File: src/rtl/range_gen.sv
// range_gen: forward model of the trilateration datapath.
// Latches a target (xT, yT) and two anchors B and C, computes the Euclidean
// distance to each anchor with one shared restoring square-root engine, and
// emits {x, y, r} anchor descriptors in the layout used by `intersections`.
module range_gen #(
  parameter int N = 8
) (
  input  logic                clk,
  input  logic                rst,
  input  logic                start,
  input  logic signed [N-1:0] xT,
  input  logic signed [N-1:0] yT,
  input  logic signed [N-1:0] xB_in,
  input  logic signed [N-1:0] yB_in,
  input  logic signed [N-1:0] xC_in,
  input  logic signed [N-1:0] yC_in,
  output logic [3*N:0]        g_init,
  output logic [3*N:0]        e_init,
  output logic                busy,
  output logic                valid,
  output logic                sat
);

  // Radicand, root and partial-remainder widths of the square-root engine.
  // The remainder never exceeds 2*root, so N+4 bits are sufficient.
  localparam int RW = 2*N + 4;
  localparam int QW = N + 2;
  localparam int MW = N + 4;
  localparam int CW = $clog2(QW);

  typedef enum logic [2:0] {
    IDLE,
    PREP,
    ROOT_B,
    ROOT_C,
    DONE
  } state_t;

  state_t               state;

  logic signed [N-1:0]  xt_q;
  logic signed [N-1:0]  yt_q;
  logic signed [N-1:0]  xb_q;
  logic signed [N-1:0]  yb_q;
  logic signed [N-1:0]  xc_q;
  logic signed [N-1:0]  yc_q;

  logic [RW-1:0]        dc2_q;
  logic [RW-1:0]        rad;
  logic [MW-1:0]        rem;
  logic [QW-1:0]        root;
  logic [CW-1:0]        cnt;
  logic [N:0]           rb_q;
  logic                 satb_q;

  logic [MW-1:0]        rem_nxt;
  logic [QW-1:0]        root_nxt;
  logic                 last_iter;

  // Squared distance between two points: differences on N+1 bits, squares on
  // 2N+2 bits, sum on 2N+3 bits, zero-extended to the radicand width.
  function automatic logic [RW-1:0] dist_sq(
    input logic signed [N-1:0] xa,
    input logic signed [N-1:0] ya,
    input logic signed [N-1:0] xb,
    input logic signed [N-1:0] yb
  );
    logic signed [N:0]     dx;
    logic signed [N:0]     dy;
    logic signed [2*N+1:0] ex;
    logic signed [2*N+1:0] ey;
    logic signed [2*N+1:0] sx;
    logic signed [2*N+1:0] sy;
    logic [2*N+2:0]        sum;
    dx  = {xa[N-1], xa} - {xb[N-1], xb};
    dy  = {ya[N-1], ya} - {yb[N-1], yb};
    ex  = {{(N+1){dx[N]}}, dx};
    ey  = {{(N+1){dy[N]}}, dy};
    sx  = ex * ex;
    sy  = ey * ey;
    sum = {1'b0, sx} + {1'b0, sy};
    return {1'b0, sum};
  endfunction

  // One restoring digit step: bring down two radicand bits, try subtracting
  // 4*root+1, keep the difference and shift in a 1 if it does not go negative.
  function automatic logic [MW+QW-1:0] sqrt_step(
    input logic [MW-1:0] r,
    input logic [QW-1:0] q,
    input logic [1:0]    d
  );
    logic [MW+1:0] acc;
    logic [MW+1:0] trial;
    logic [MW-1:0] rem_n;
    logic [QW-1:0] q_n;
    acc   = {r, d};
    trial = {{(MW-QW){1'b0}}, q, 2'b01};
    if (acc >= trial) begin
      rem_n = acc[MW-1:0] - trial[MW-1:0];
      q_n   = {q[QW-2:0], 1'b1};
    end else begin
      rem_n = acc[MW-1:0];
      q_n   = {q[QW-2:0], 1'b0};
    end
    return {rem_n, q_n};
  endfunction

  // Clamp a root to the largest value the N+1 bit range field carries.
  function automatic logic [N:0] sat_range(input logic [QW-1:0] q);
    if (|q[QW-1:N]) begin
      return {1'b0, {N{1'b1}}};
    end else begin
      return q[N:0];
    end
  endfunction

  function automatic logic is_sat(input logic [QW-1:0] q);
    return |q[QW-1:N];
  endfunction

  assign {rem_nxt, root_nxt} = sqrt_step(rem, root, rad[RW-1 -: 2]);
  assign last_iter           = (cnt == CW'(QW-1));

  // Job sequencer, shared square-root engine and registered outputs.
  always_ff @(posedge clk or posedge rst) begin
    if (rst) begin
      state  <= IDLE;
      xt_q   <= '0;
      yt_q   <= '0;
      xb_q   <= '0;
      yb_q   <= '0;
      xc_q   <= '0;
      yc_q   <= '0;
      dc2_q  <= '0;
      rad    <= '0;
      rem    <= '0;
      root   <= '0;
      cnt    <= '0;
      rb_q   <= '0;
      satb_q <= 1'b0;
      g_init <= '0;
      e_init <= '0;
      busy   <= 1'b0;
      valid  <= 1'b0;
      sat    <= 1'b0;
    end else begin
      case (state)
        IDLE: begin
          valid <= 1'b0;
          if (start) begin
            xt_q  <= xT;
            yt_q  <= yT;
            xb_q  <= xB_in;
            yb_q  <= yB_in;
            xc_q  <= xC_in;
            yc_q  <= yC_in;
            busy  <= 1'b1;
            state <= PREP;
          end
        end

        PREP: begin
          dc2_q <= dist_sq(xt_q, yt_q, xc_q, yc_q);
          rad   <= dist_sq(xt_q, yt_q, xb_q, yb_q);
          rem   <= '0;
          root  <= '0;
          cnt   <= '0;
          state <= ROOT_B;
        end

        ROOT_B: begin
          if (last_iter) begin
            rb_q   <= sat_range(root_nxt);
            satb_q <= is_sat(root_nxt);
            rad    <= dc2_q;
            rem    <= '0;
            root   <= '0;
            cnt    <= '0;
            state  <= ROOT_C;
          end else begin
            rad  <= {rad[RW-3:0], 2'b00};
            rem  <= rem_nxt;
            root <= root_nxt;
            cnt  <= cnt + CW'(1);
          end
        end

        ROOT_C: begin
          if (last_iter) begin
            g_init <= {xb_q, yb_q, rb_q};
            e_init <= {xc_q, yc_q, sat_range(root_nxt)};
            sat    <= satb_q | is_sat(root_nxt);
            valid  <= 1'b1;
            busy   <= 1'b0;
            state  <= DONE;
          end else begin
            rad  <= {rad[RW-3:0], 2'b00};
            rem  <= rem_nxt;
            root <= root_nxt;
            cnt  <= cnt + CW'(1);
          end
        end

        DONE: begin
          valid <= 1'b0;
          state <= IDLE;
        end

        default: begin
          state <= IDLE;
        end
      endcase
    end
  end

endmodule

File: config.mk
export PLATFORM = asap7
export DESIGN_NAME = range_gen
export DESIGN_NICKNAME = d
export VERILOG_FILES = /design/src/rtl/range_gen.sv
export SDC_FILE = /design/constraint.sdc
export NUM_CORES = 1
export LEC_CHECK = 0
export BUFFER_PORTS_ARGS = -buffer_cell BUFx2_ASAP7_75t_R
export CORE_MARGIN = 0.75
export CORE_UTILIZATION = 55
export CORNER = WC
export CTS_BUF_LIST = BUFx8_ASAP7_75t_R
export DETAILED_ROUTE_END_ITERATION = 16
export GPL_TIMING_DRIVEN = 0
export PLACE_DENSITY = 0.75
export SLEW_MARGIN = 20
export SYNTH_ARGS = -nofsm -noshare
export SYNTH_HDL_FRONTEND = slang
export SYNTH_SLANG_ARGS = --single-unit
File: constraint.sdc
# times in ps, capacitances in fF
create_clock -name clk -period 5010 [get_ports clk]
set_input_delay 751.5 -clock clk [delete_from_list [all_inputs] [get_ports clk]]
set_output_delay 751.5 -clock clk [all_outputs]
set_load 5 [all_outputs]
After elaboration in Yosys (flattened, before gate mapping)

Index checks and enable logic that the tools add are counted.

Bits of input ports: 51
Output and inout bits: 53
Register bits: 179
Logic and storage cells: 79

Bitwise operators: 1
Magnitude comparators: 1
Reductions and logical operators: 13
Muxes and demuxes: 24
Multipliers: 4
Equality and inequality tests: 9
Add/subtract/negate cells: 8

Operators with widths:

| operator                                      | number |
|---|---|
| multiplier 9 x 9 -> 18 bit                    | 4 |
| case mux 20 bit (3 select lines)              | 1 |
| two-way mux 20 bit                            | 2 |
| adder 18 x 18 -> 19 bit                       | 2 |
| two-way mux 12 bit                            | 3 |
| case mux 12 bit (3 select lines)              | 1 |
| subtractor 8 x 8 -> 9 bit                     | 4 |
| case mux 10 bit (3 select lines)              | 1 |
| two-way mux 10 bit                            | 2 |
| >= comparator 14 x 12 -> 1 bit                | 1 |
| case mux 3 bit (4 select lines)               | 1 |
| case mux 4 bit (3 select lines)               | 1 |
| subtractor 12 bit                             | 1 |
| AND reduction 2 bit                           | 5 |
| two-way mux 3 bit                             | 3 |
| two-way mux 9 bit                             | 1 |
| two-way mux 4 bit                             | 2 |
| != test 2 bit, second input constant          | 4 |
| == test 3 x 2 -> 1 bit, second input constant | 2 |
| AND reduction 3 bit                           | 2 |
| adder 4 x 1 -> 4 bit, second input constant   | 1 |
| == test 4 bit, second input constant          | 1 |
| two-way mux 1 bit                             | 4 |
| case mux 1 bit (2 select lines)               | 2 |
| other kinds (7)                               | 9 |

Longest topological paths before layout

Gate-level depths: netlist of the first run.

Depth in word-level cells: 4
Gate-level depth with buffers: 39
Depth with buffers taken out: 37

Least setup slack after synthesis of the first run

No wires, ideal clock.

Kind: register to register
From: reg yt_q[0]
To: reg rad[15]
Path buffers: 3
Period minus slack after synthesis: 1,847.1 ps
Library setup time: 10.9 ps
Setup slack: 3,162.9 ps
Data required time: 4,999.1 ps
Arrival: 1,836.2 ps
Cell stages (with the launch flop): 39
Path through: DFFASRHQNx1 -> AND2x2 -> MAJx2 -> MAJx2 -> MAJx2 -> MAJx2 -> MAJx2 -> MAJx2 -> FAx1 -> BUFx2 -> INVx1 -> BUFx2 -> NAND2x1 -> FAx1 -> FAx1 -> INVx1 -> FAx1 -> INVx1 -> [... 3 more ...] -> INVx1 -> FAx1 -> OR2x2 -> AO21x1 -> AO21x1 -> OR3x1 -> AO21x1 -> AO21x1 -> OA21x2 -> OA21x2 -> OA21x2 -> OA22x2 -> XNOR2x2 -> XNOR2x2 -> XNOR2x2 -> OR4x1 -> AO32x1 -> BUFx3

Longest elaborated chain between the ends: 4

Ends and longest elaborated chain:

| what                             | line | RTL |
|---|---|---|
| start: declaration               | 42   | `logic signed [N-1:0] yt_q;` |
| start signal: assignment         | 152  | `yt_q <= yT;` |
| subtractor 8 x 8 -> 9 bit        | 76   | `dy = {ya[N-1], ya} - {yb[N-1], yb};` |
| multiplier 9 x 9 -> 18 bit       | 80   | `sy = ey * ey;` |
| adder 18 x 18 -> 19 bit          | 81   | `sum = {1'b0, sx} + {1'b0, sy};` |
| case mux 20 bit (3 select lines) | 147  | `case (state)` |
| end signal: assignment           | 164  | `rad <= dist_sq(xt_q, yt_q, xb_q, yb_q);` |
| end signal: assignment           | 175  | `rad <= dc2_q;` |
| end signal: assignment           | 181  | `rad <= {rad[RW-3:0], 2'b00};` |
| end: declaration                 | 49   | `logic [RW-1:0] rad;` |

Every way passes these cells.
A chain may end at the register's enable or synchronous reset.

Worst setup path in the final report of the first run

Ends and elaborated chain as after synthesis.

==> results of run 1 <==
## through the flow
| step | utilization [%] | worst slack, ps | cells | hold WS, ps |
|---|---|---|---|---|
| after floorplan | - | 3163 | 2542 | 77.7 |
| after detailed placement | 59.5 | 3024 | 2824 | 82.5 |
| final | 60.4 | 3033 | 2859 | 82.4 |
| after global routing | 60.4 | 2944 | 2859 | 85.6 |
| after global placement | 59.1 | 3058 | 2815 | 82.6 |
| after CTS | 60.4 | 3014 | 2855 | 83.0 |
## placed cells by master (no fill, tap or decap), drive strengths merged, types with 7 or more instances in the layout
master       n
OR4         16
OA211       17
BUF        266
OA21       167
XOR2        61
DFFASRHQN  174
OAI21       25
AND4        26
AOI211       9
AO211       10
AND3        87
OR3         56
TIEHI      174
XNOR2      207
INV        371
AO31         7
OAI22       14
OA31        10
AO221       14
NOR2        71
AND2       169
AO32        27
AOI21       61
MAJ         99
NAND2      184
OR2         50
OA222       11
AO21        97
FA         163
## state kept, by name, summed over array words and instances, names as in the netlist
name	flops
root	10
rem	12
dc2_q	17
yc_q	8
yb_q	8
e_init	24
valid	1
xt_q	8
g_init	24
cnt	4
sat	1
rb_q	8
yt_q	8
xc_q	8
satb_q	1
state	3
busy	1
xb_q	8
rad	20
## cell type report
cell class	instances	area (um2)	share of cell area (%)
flip-flops and latches	174	66.0	20.2
well taps	172	5.02	1.53
plain buffers	134	10.2	3.11
clock buffers	18	3.15	0.962
clock inverters	13	1.53	0.468
repair buffers	114	9.74	2.98
multi-input cells	1698	208	63.6
tie cells	176	7.70	2.35
inverters	360	15.9	4.87
## logic make-up (layout without fill, tap and decap cells)
logic type                 after synthesis  after routing  share of synthesized area [%]
and+or+nand+nor                        674            674                           20.2
adders and majority gates              262            262                           15.4
DFF                                    174            174                           22.0
xor gates and xnor gates               268            268                           14.3
AOI/OAI and AO/OA                      494            494                           19.4
buffers and inverters                  494            639                           8.69
other                                    2            176                         0.0291
## worst paths after layout
kind | from | end | slack (ps) | cells past startpoint
worst max-delay path | yt_q[0] | rad[15] | 3033 | 37
worst min-delay path | rad[17] | rad[17] | 82 | 1
worst max register to register | yt_q[0] | rad[15] | 3033 | 37
worst min register to register | rad[17] | rad[17] | 82 | 1
max in group asynchronous | rst | xc_q[6] | 4095 | 6
min in group asynchronous | rst | e_init[4] | 672 | 2
## metal layers
| layer | vias up | global-route usage [%] |
|---|---|---|
| M1 | 7798 | - |
| M2 | 12100 | 28.0 |
| M3 | 1229 | 26.0 |
| M4 | 76 | 2.04 |
| M5 | 2 | 1.58 |
| M6 | 0 | 0 |
| M7 | - | 0 |
## cells in the mapped netlist (14+ instances only)
cell / instances / share of area, %
INVx1: 354 / 5.2
OA211x2: 17 / 0.66
OR4x1: 16 / 0.54
DFFASRHQNx1: 174 / 22
AO32x1: 27 / 1.0
BUFx2: 123 / 3.0
AO21x1: 97 / 2.8
AND3x1: 87 / 2.5
NOR2x1: 71 / 2.1
OA21x2: 167 / 5.7
OR3x1: 56 / 1.6
MAJx2: 99 / 4.3
AOI21x1: 61 / 2.4
OAI21x1: 25 / 0.97
FAx1: 163 / 11
OAI22x1: 14 / 0.68
AND2x2: 169 / 4.9
OR2x2: 50 / 1.5
NAND2x1: 183 / 5.3
XNOR2x2: 206 / 11
XOR2x2: 59 / 3.2
AND4x1: 26 / 0.88
AO221x1: 14 / 0.68
## critical path, delay by kind of cell (launching register included)
kind / cells / cell delay [ps]
DFF: 1 / 127
and+or+nand+nor: 6 / 255
buffers and inverters: 8 / 299
xor gates and xnor gates: 1 / 63
AOI/OAI and AO/OA: 7 / 269
adders and majority gates: 15 / 949
==> summary.txt, run 1 <==
Clock tree
  – Clk root buf: BUFx8
  – Clk sinks: 174
  – Clock transition at path regs: 26 ps
  – Num CTS Buffers: 17
  – Number of gates resized after CTS: 0
  – Clock Tree Buf Depth: 2
  – CTS tree: built
  – H-tree levels: 4
  – Hold buffers post-CTS: 0
  – Clock latency on the worst-skew pair: 97 ps
  – Post-CTS Setup Bufs: 0

Floorplan
  – Die span in x: 24.9 um
  – Die footprint: 618 um2
  – # IOs: 104
  – Core Region: 542 um2
  – FP Rows: 86
  – Die Y: 24.9 um
  – Initial core utilization: 55.4%

Logic synthesis
  – Post-synthesis sequential area ratio: 22.0%
  – YS warnings: 1
  – Synth Cell Area: 300 um2
  – Main flop type after synthesis: DFFASRHQNx1
  – Cell variety after synth: 49
  – Post-synthesis register bit count: 174
  – Avg Cell Area, Syn: 0.127 um2
  – FFs w/ async S/R, synth: 100%
  – Cells after Synth: 2,368

Timing
  – Final slew viol count: 0
  – Max Clk Rate: 506 MHz
  – Slew headroom: 27.7%
  – Aggregate negative setup slack: 0 ps
  – Clock Skew: 7.70 ps
  – Fin crit period: 1977 ps
  – Worst slew pin tran: 231 ps
  – Final hold violations: 0
  – Final setup vio count: 0
  – RSZ-0062 raised after global routing: no
  – Period Utilization, post-route: 39.5%

Cells and area
  – Final nets: 2,889
  – # diodes: 0
  – Ratio of cells with drive above 1 in the final layout: 40.9%
  – # fillers: 2,759
  – Final design area excluding fillers: 327 um2
  – Area Overhead vs Synth: 9.03%

Worst setup path
  – Worst-path fanout max: 10
  – Data required time of the worst path: 5099 ps
  – CP Capture Type: register
  – Max stage delay on crit path: 127 ps
  – CP max-delay cell: DFFASRHQNx1
  – Type of origin of the critical path: register
  – CP Class: reg -> reg
  – Crit path DAT: 2066 ps
  – Top cell by count, worst path: FAx1

Run status
  – Status: finished clean

Drt
  – DR pass1 iterations: 4
  – Vias per std cell: 7.43
  – DRC Markers: 0
  – M3 Wirelength: 3.23 mm
  – WL final: 6.04 mm
  – M4 wire len: 566 um
  – Post-route ant nets: 0
  – Post-DR wirelength/cell: 2.11 um
  – Initial DRC Count: 455
  – DR vias: 21,300
  – WL M2: 2.17 mm

Global route
  – Grt ovf: 0
  – Vias in the first global route: 19,500
  – GR Util All Layers: 11.9%
  – Largest net degree at the start of global routing: 33
  – First-pass GRT wire length: 9.62 mm

Placement
  – Port bufs: 101
  – Cell Area, Placed: 322 um2
  – Hpwl dp: 5.06 mm
  – Routability cong.: 0.603

Job
  – Max Cap Violations: 0

Hold path
  – Hold Path Class: reg -> reg
Power of run 1 is left out: the tool's default activity adds up to more than one toggle a clock period on the data nets, which glitch-free logic cannot reach.
==> run 2, diff against run 1 <==
- PLACE_DENSITY: 0.75 -> 0.77
- clock period: 5010 -> 1650 ps (I/O delays scaled with it)
==> summary.txt, run 2 (same netlist as run 1, synthesis figures left out) <==
Clock tree
  – Clock Tree Buf Depth: 2
  – H-tree levels: 4
  – Num CTS Buffers: 17
  – Clk root buf: BUFx8
  – Clk sinks: 174
  – CTS tree: built
  – Clock latency on the worst-skew pair: 99 ps
  – Clock transition at path regs: 29 ps
  – Hold buffers post-CTS: 0

Timing
  – Final slew viol count: 0
  – Clock Skew: 8.47 ps
  – Max Clk Rate: 547 MHz
  – Final setup vio count: 12
  – Aggregate negative setup slack: -1355 ps
  – Slew headroom: 29.1%
  – Period Utilization, post-route: 111%
  – Final hold violations: 0
  – Hold_ws: 82.5 ps
  – Worst slew pin tran: 227 ps
  – RSZ-0062 raised after global routing: yes
  – Fin crit period: 1829 ps
  – Worst setup margin: -179 ps

Placement
  – Routability cong.: 0.599
  – Cell Area, Placed: 323 um2
  – Port bufs: 101
  – Hpwl dp: 5.06 mm
  – Dpl cells: 2,824

Global route
  – Grt ovf: 0
  – GR Util All Layers: 12.2%
  – First-pass GRT wire length: 9.84 mm
  – Vias in the first global route: 20,000
  – Largest net degree at the start of global routing: 34

Worst setup path
  – Reg-to-reg endpoint: rad[15]
  – CP Class: reg -> reg
  – CP max-delay cell: DFFASRHQNx1
  – Worst r2r path cells: 35
  – Type of origin of the critical path: register
  – Worst-path fanout max: 9
  – Max stage delay on crit path: 118 ps
  – R2R Setup Slk: -179 ps
  – CP Capture Type: register
  – Data required time of the worst path: 1738 ps
  – Reg-to-reg startpoint: yt_q[1]
  – Crit path DAT: 1917 ps
  – Crit path to: rad[15]
  – Top cell by count, worst path: FAx1
  – Crit path from: yt_q[1]

Floorplan
  – Initial core utilization: 55.4%
  – Die Y: 24.9 um
  – Die footprint: 618 um2
  – # IOs: 104
  – FP Rows: 86
  – Core Region: 542 um2
  – Die span in x: 24.9 um

Drt
  – M3 Wirelength: 3.31 mm
  – Post-DR wirelength/cell: 2.11 um
  – WL final: 6.15 mm
  – DR vias: 21,500
  – Vias per std cell: 7.38
  – DRC Markers: 0
  – Post-route ant nets: 0
  – Initial DRC Count: 559
  – M4 wire len: 667 um
  – DR pass1 iterations: 4
  – WL M2: 2.09 mm

Cells and area
  – Final design area excluding fillers: 334 um2
  – Ratio of cells with drive above 1 in the final layout: 42.9%
  – Commonest non-fill, non-tap cells in the layout: 343 x INVx1, 266 x BUFx2, 206 x XNOR2x2
  – Finished Layout Cells: 2,918
  – Top flop regs: e_init: 24 flops, g_init: 24 flops, rad: 20 flops
  – # fillers: 2,625
  – # diodes: 0
  – Commonest non-fill, non-tap cell in the layout: INVx1
  – Final nets: 2,947
  – Area Overhead vs Synth: 11.3%

Run status
  – Failing checks: negative setup slack
  – Status: finished, violations left

Hold path
  – Hold Path Class: reg -> reg

Job
  – Max Cap Violations: 0
-- run 2: cell count changes in the layout (fill, tap and decap cells not counted), moves of 5 or more --
cell	before	now
BUFx2	231	266
BUFx3	6	22
INVx1	355	343
INVx2	4	13
AND2x2	169	163
AND2x4	0	6
BUFx6f	4	9
-- run 2: cell type report --
| class | count | area [um2] | area share (%) |
|---|---|---|---|
| Multi-Input combinational cell | 1699 | 209 | 62.6 |
| Tap cell | 172 | 5.02 | 1.50 |
| Sequential cell | 174 | 66.0 | 19.8 |
| Tie cell | 176 | 7.70 | 2.31 |
| Timing Repair Buffer | 173 | 14.5 | 4.35 |
| Buffer | 132 | 10.3 | 3.07 |
| Inverter | 360 | 16.1 | 4.82 |
| Clock buffer | 19 | 3.32 | 0.995 |
| Clock inverter | 13 | 2.06 | 0.616 |
-- run 2: critical path: cells and delay by family (launching register included) --
family	cells	cell delay (ps)
buffers and inverters	7	245
adders and majority gates	11	707
and+or+nand+nor	4	185
AOI/OAI and AO/OA	9	329
xor gates and xnor gates	4	227
DFF	1	118
-- run 2: per-stage QoR --
stage / utilization (%) / setup WS, ps
3_3_place_gp: 59.2 / -277
2_1_floorplan: - / -153
6_report: 61.7 / -179
5_1_grt: 61.7 / -243
4_1_cts: 61.3 / -182
3_5_place_dp: 59.6 / -307
-- run 2: worst min-delay path by stage --
stage	startpoint	end	slack (ps)	cells after the start
floorplan	rad[17]	rad[17]	78	1
global placement	rad[17]	rad[17]	82	1
detailed placement	rad[6]	rad[6]	84	1
CTS	rad[6]	rad[6]	83	1
global route	rad[17]	rad[17]	86	1
finish	rad[6]	rad[6]	83	1
-- run 2: metal layers --
layer  share of wire [%]  track usage (%)  up-vias
M1                     -                -     7909
M5                   1.4             1.71        0
M6                     0                0        0
M4                    11             2.77       81
M7                     0                0        -
M3                    54             26.6     1362
M2                    34             27.8    12200
-- run 2: timing repair --
| item | in CTS | in global routing |
|---|---|---|
| setup buffers | 46 | 20 |
| resized for setup | 14 | 10 |
| setup endpoints to repair | 16 | 16 |
| pin swaps | 41 | 48 |
| gates cloned | 1 | 0 |
Power of run 2 is left out for the same reason.
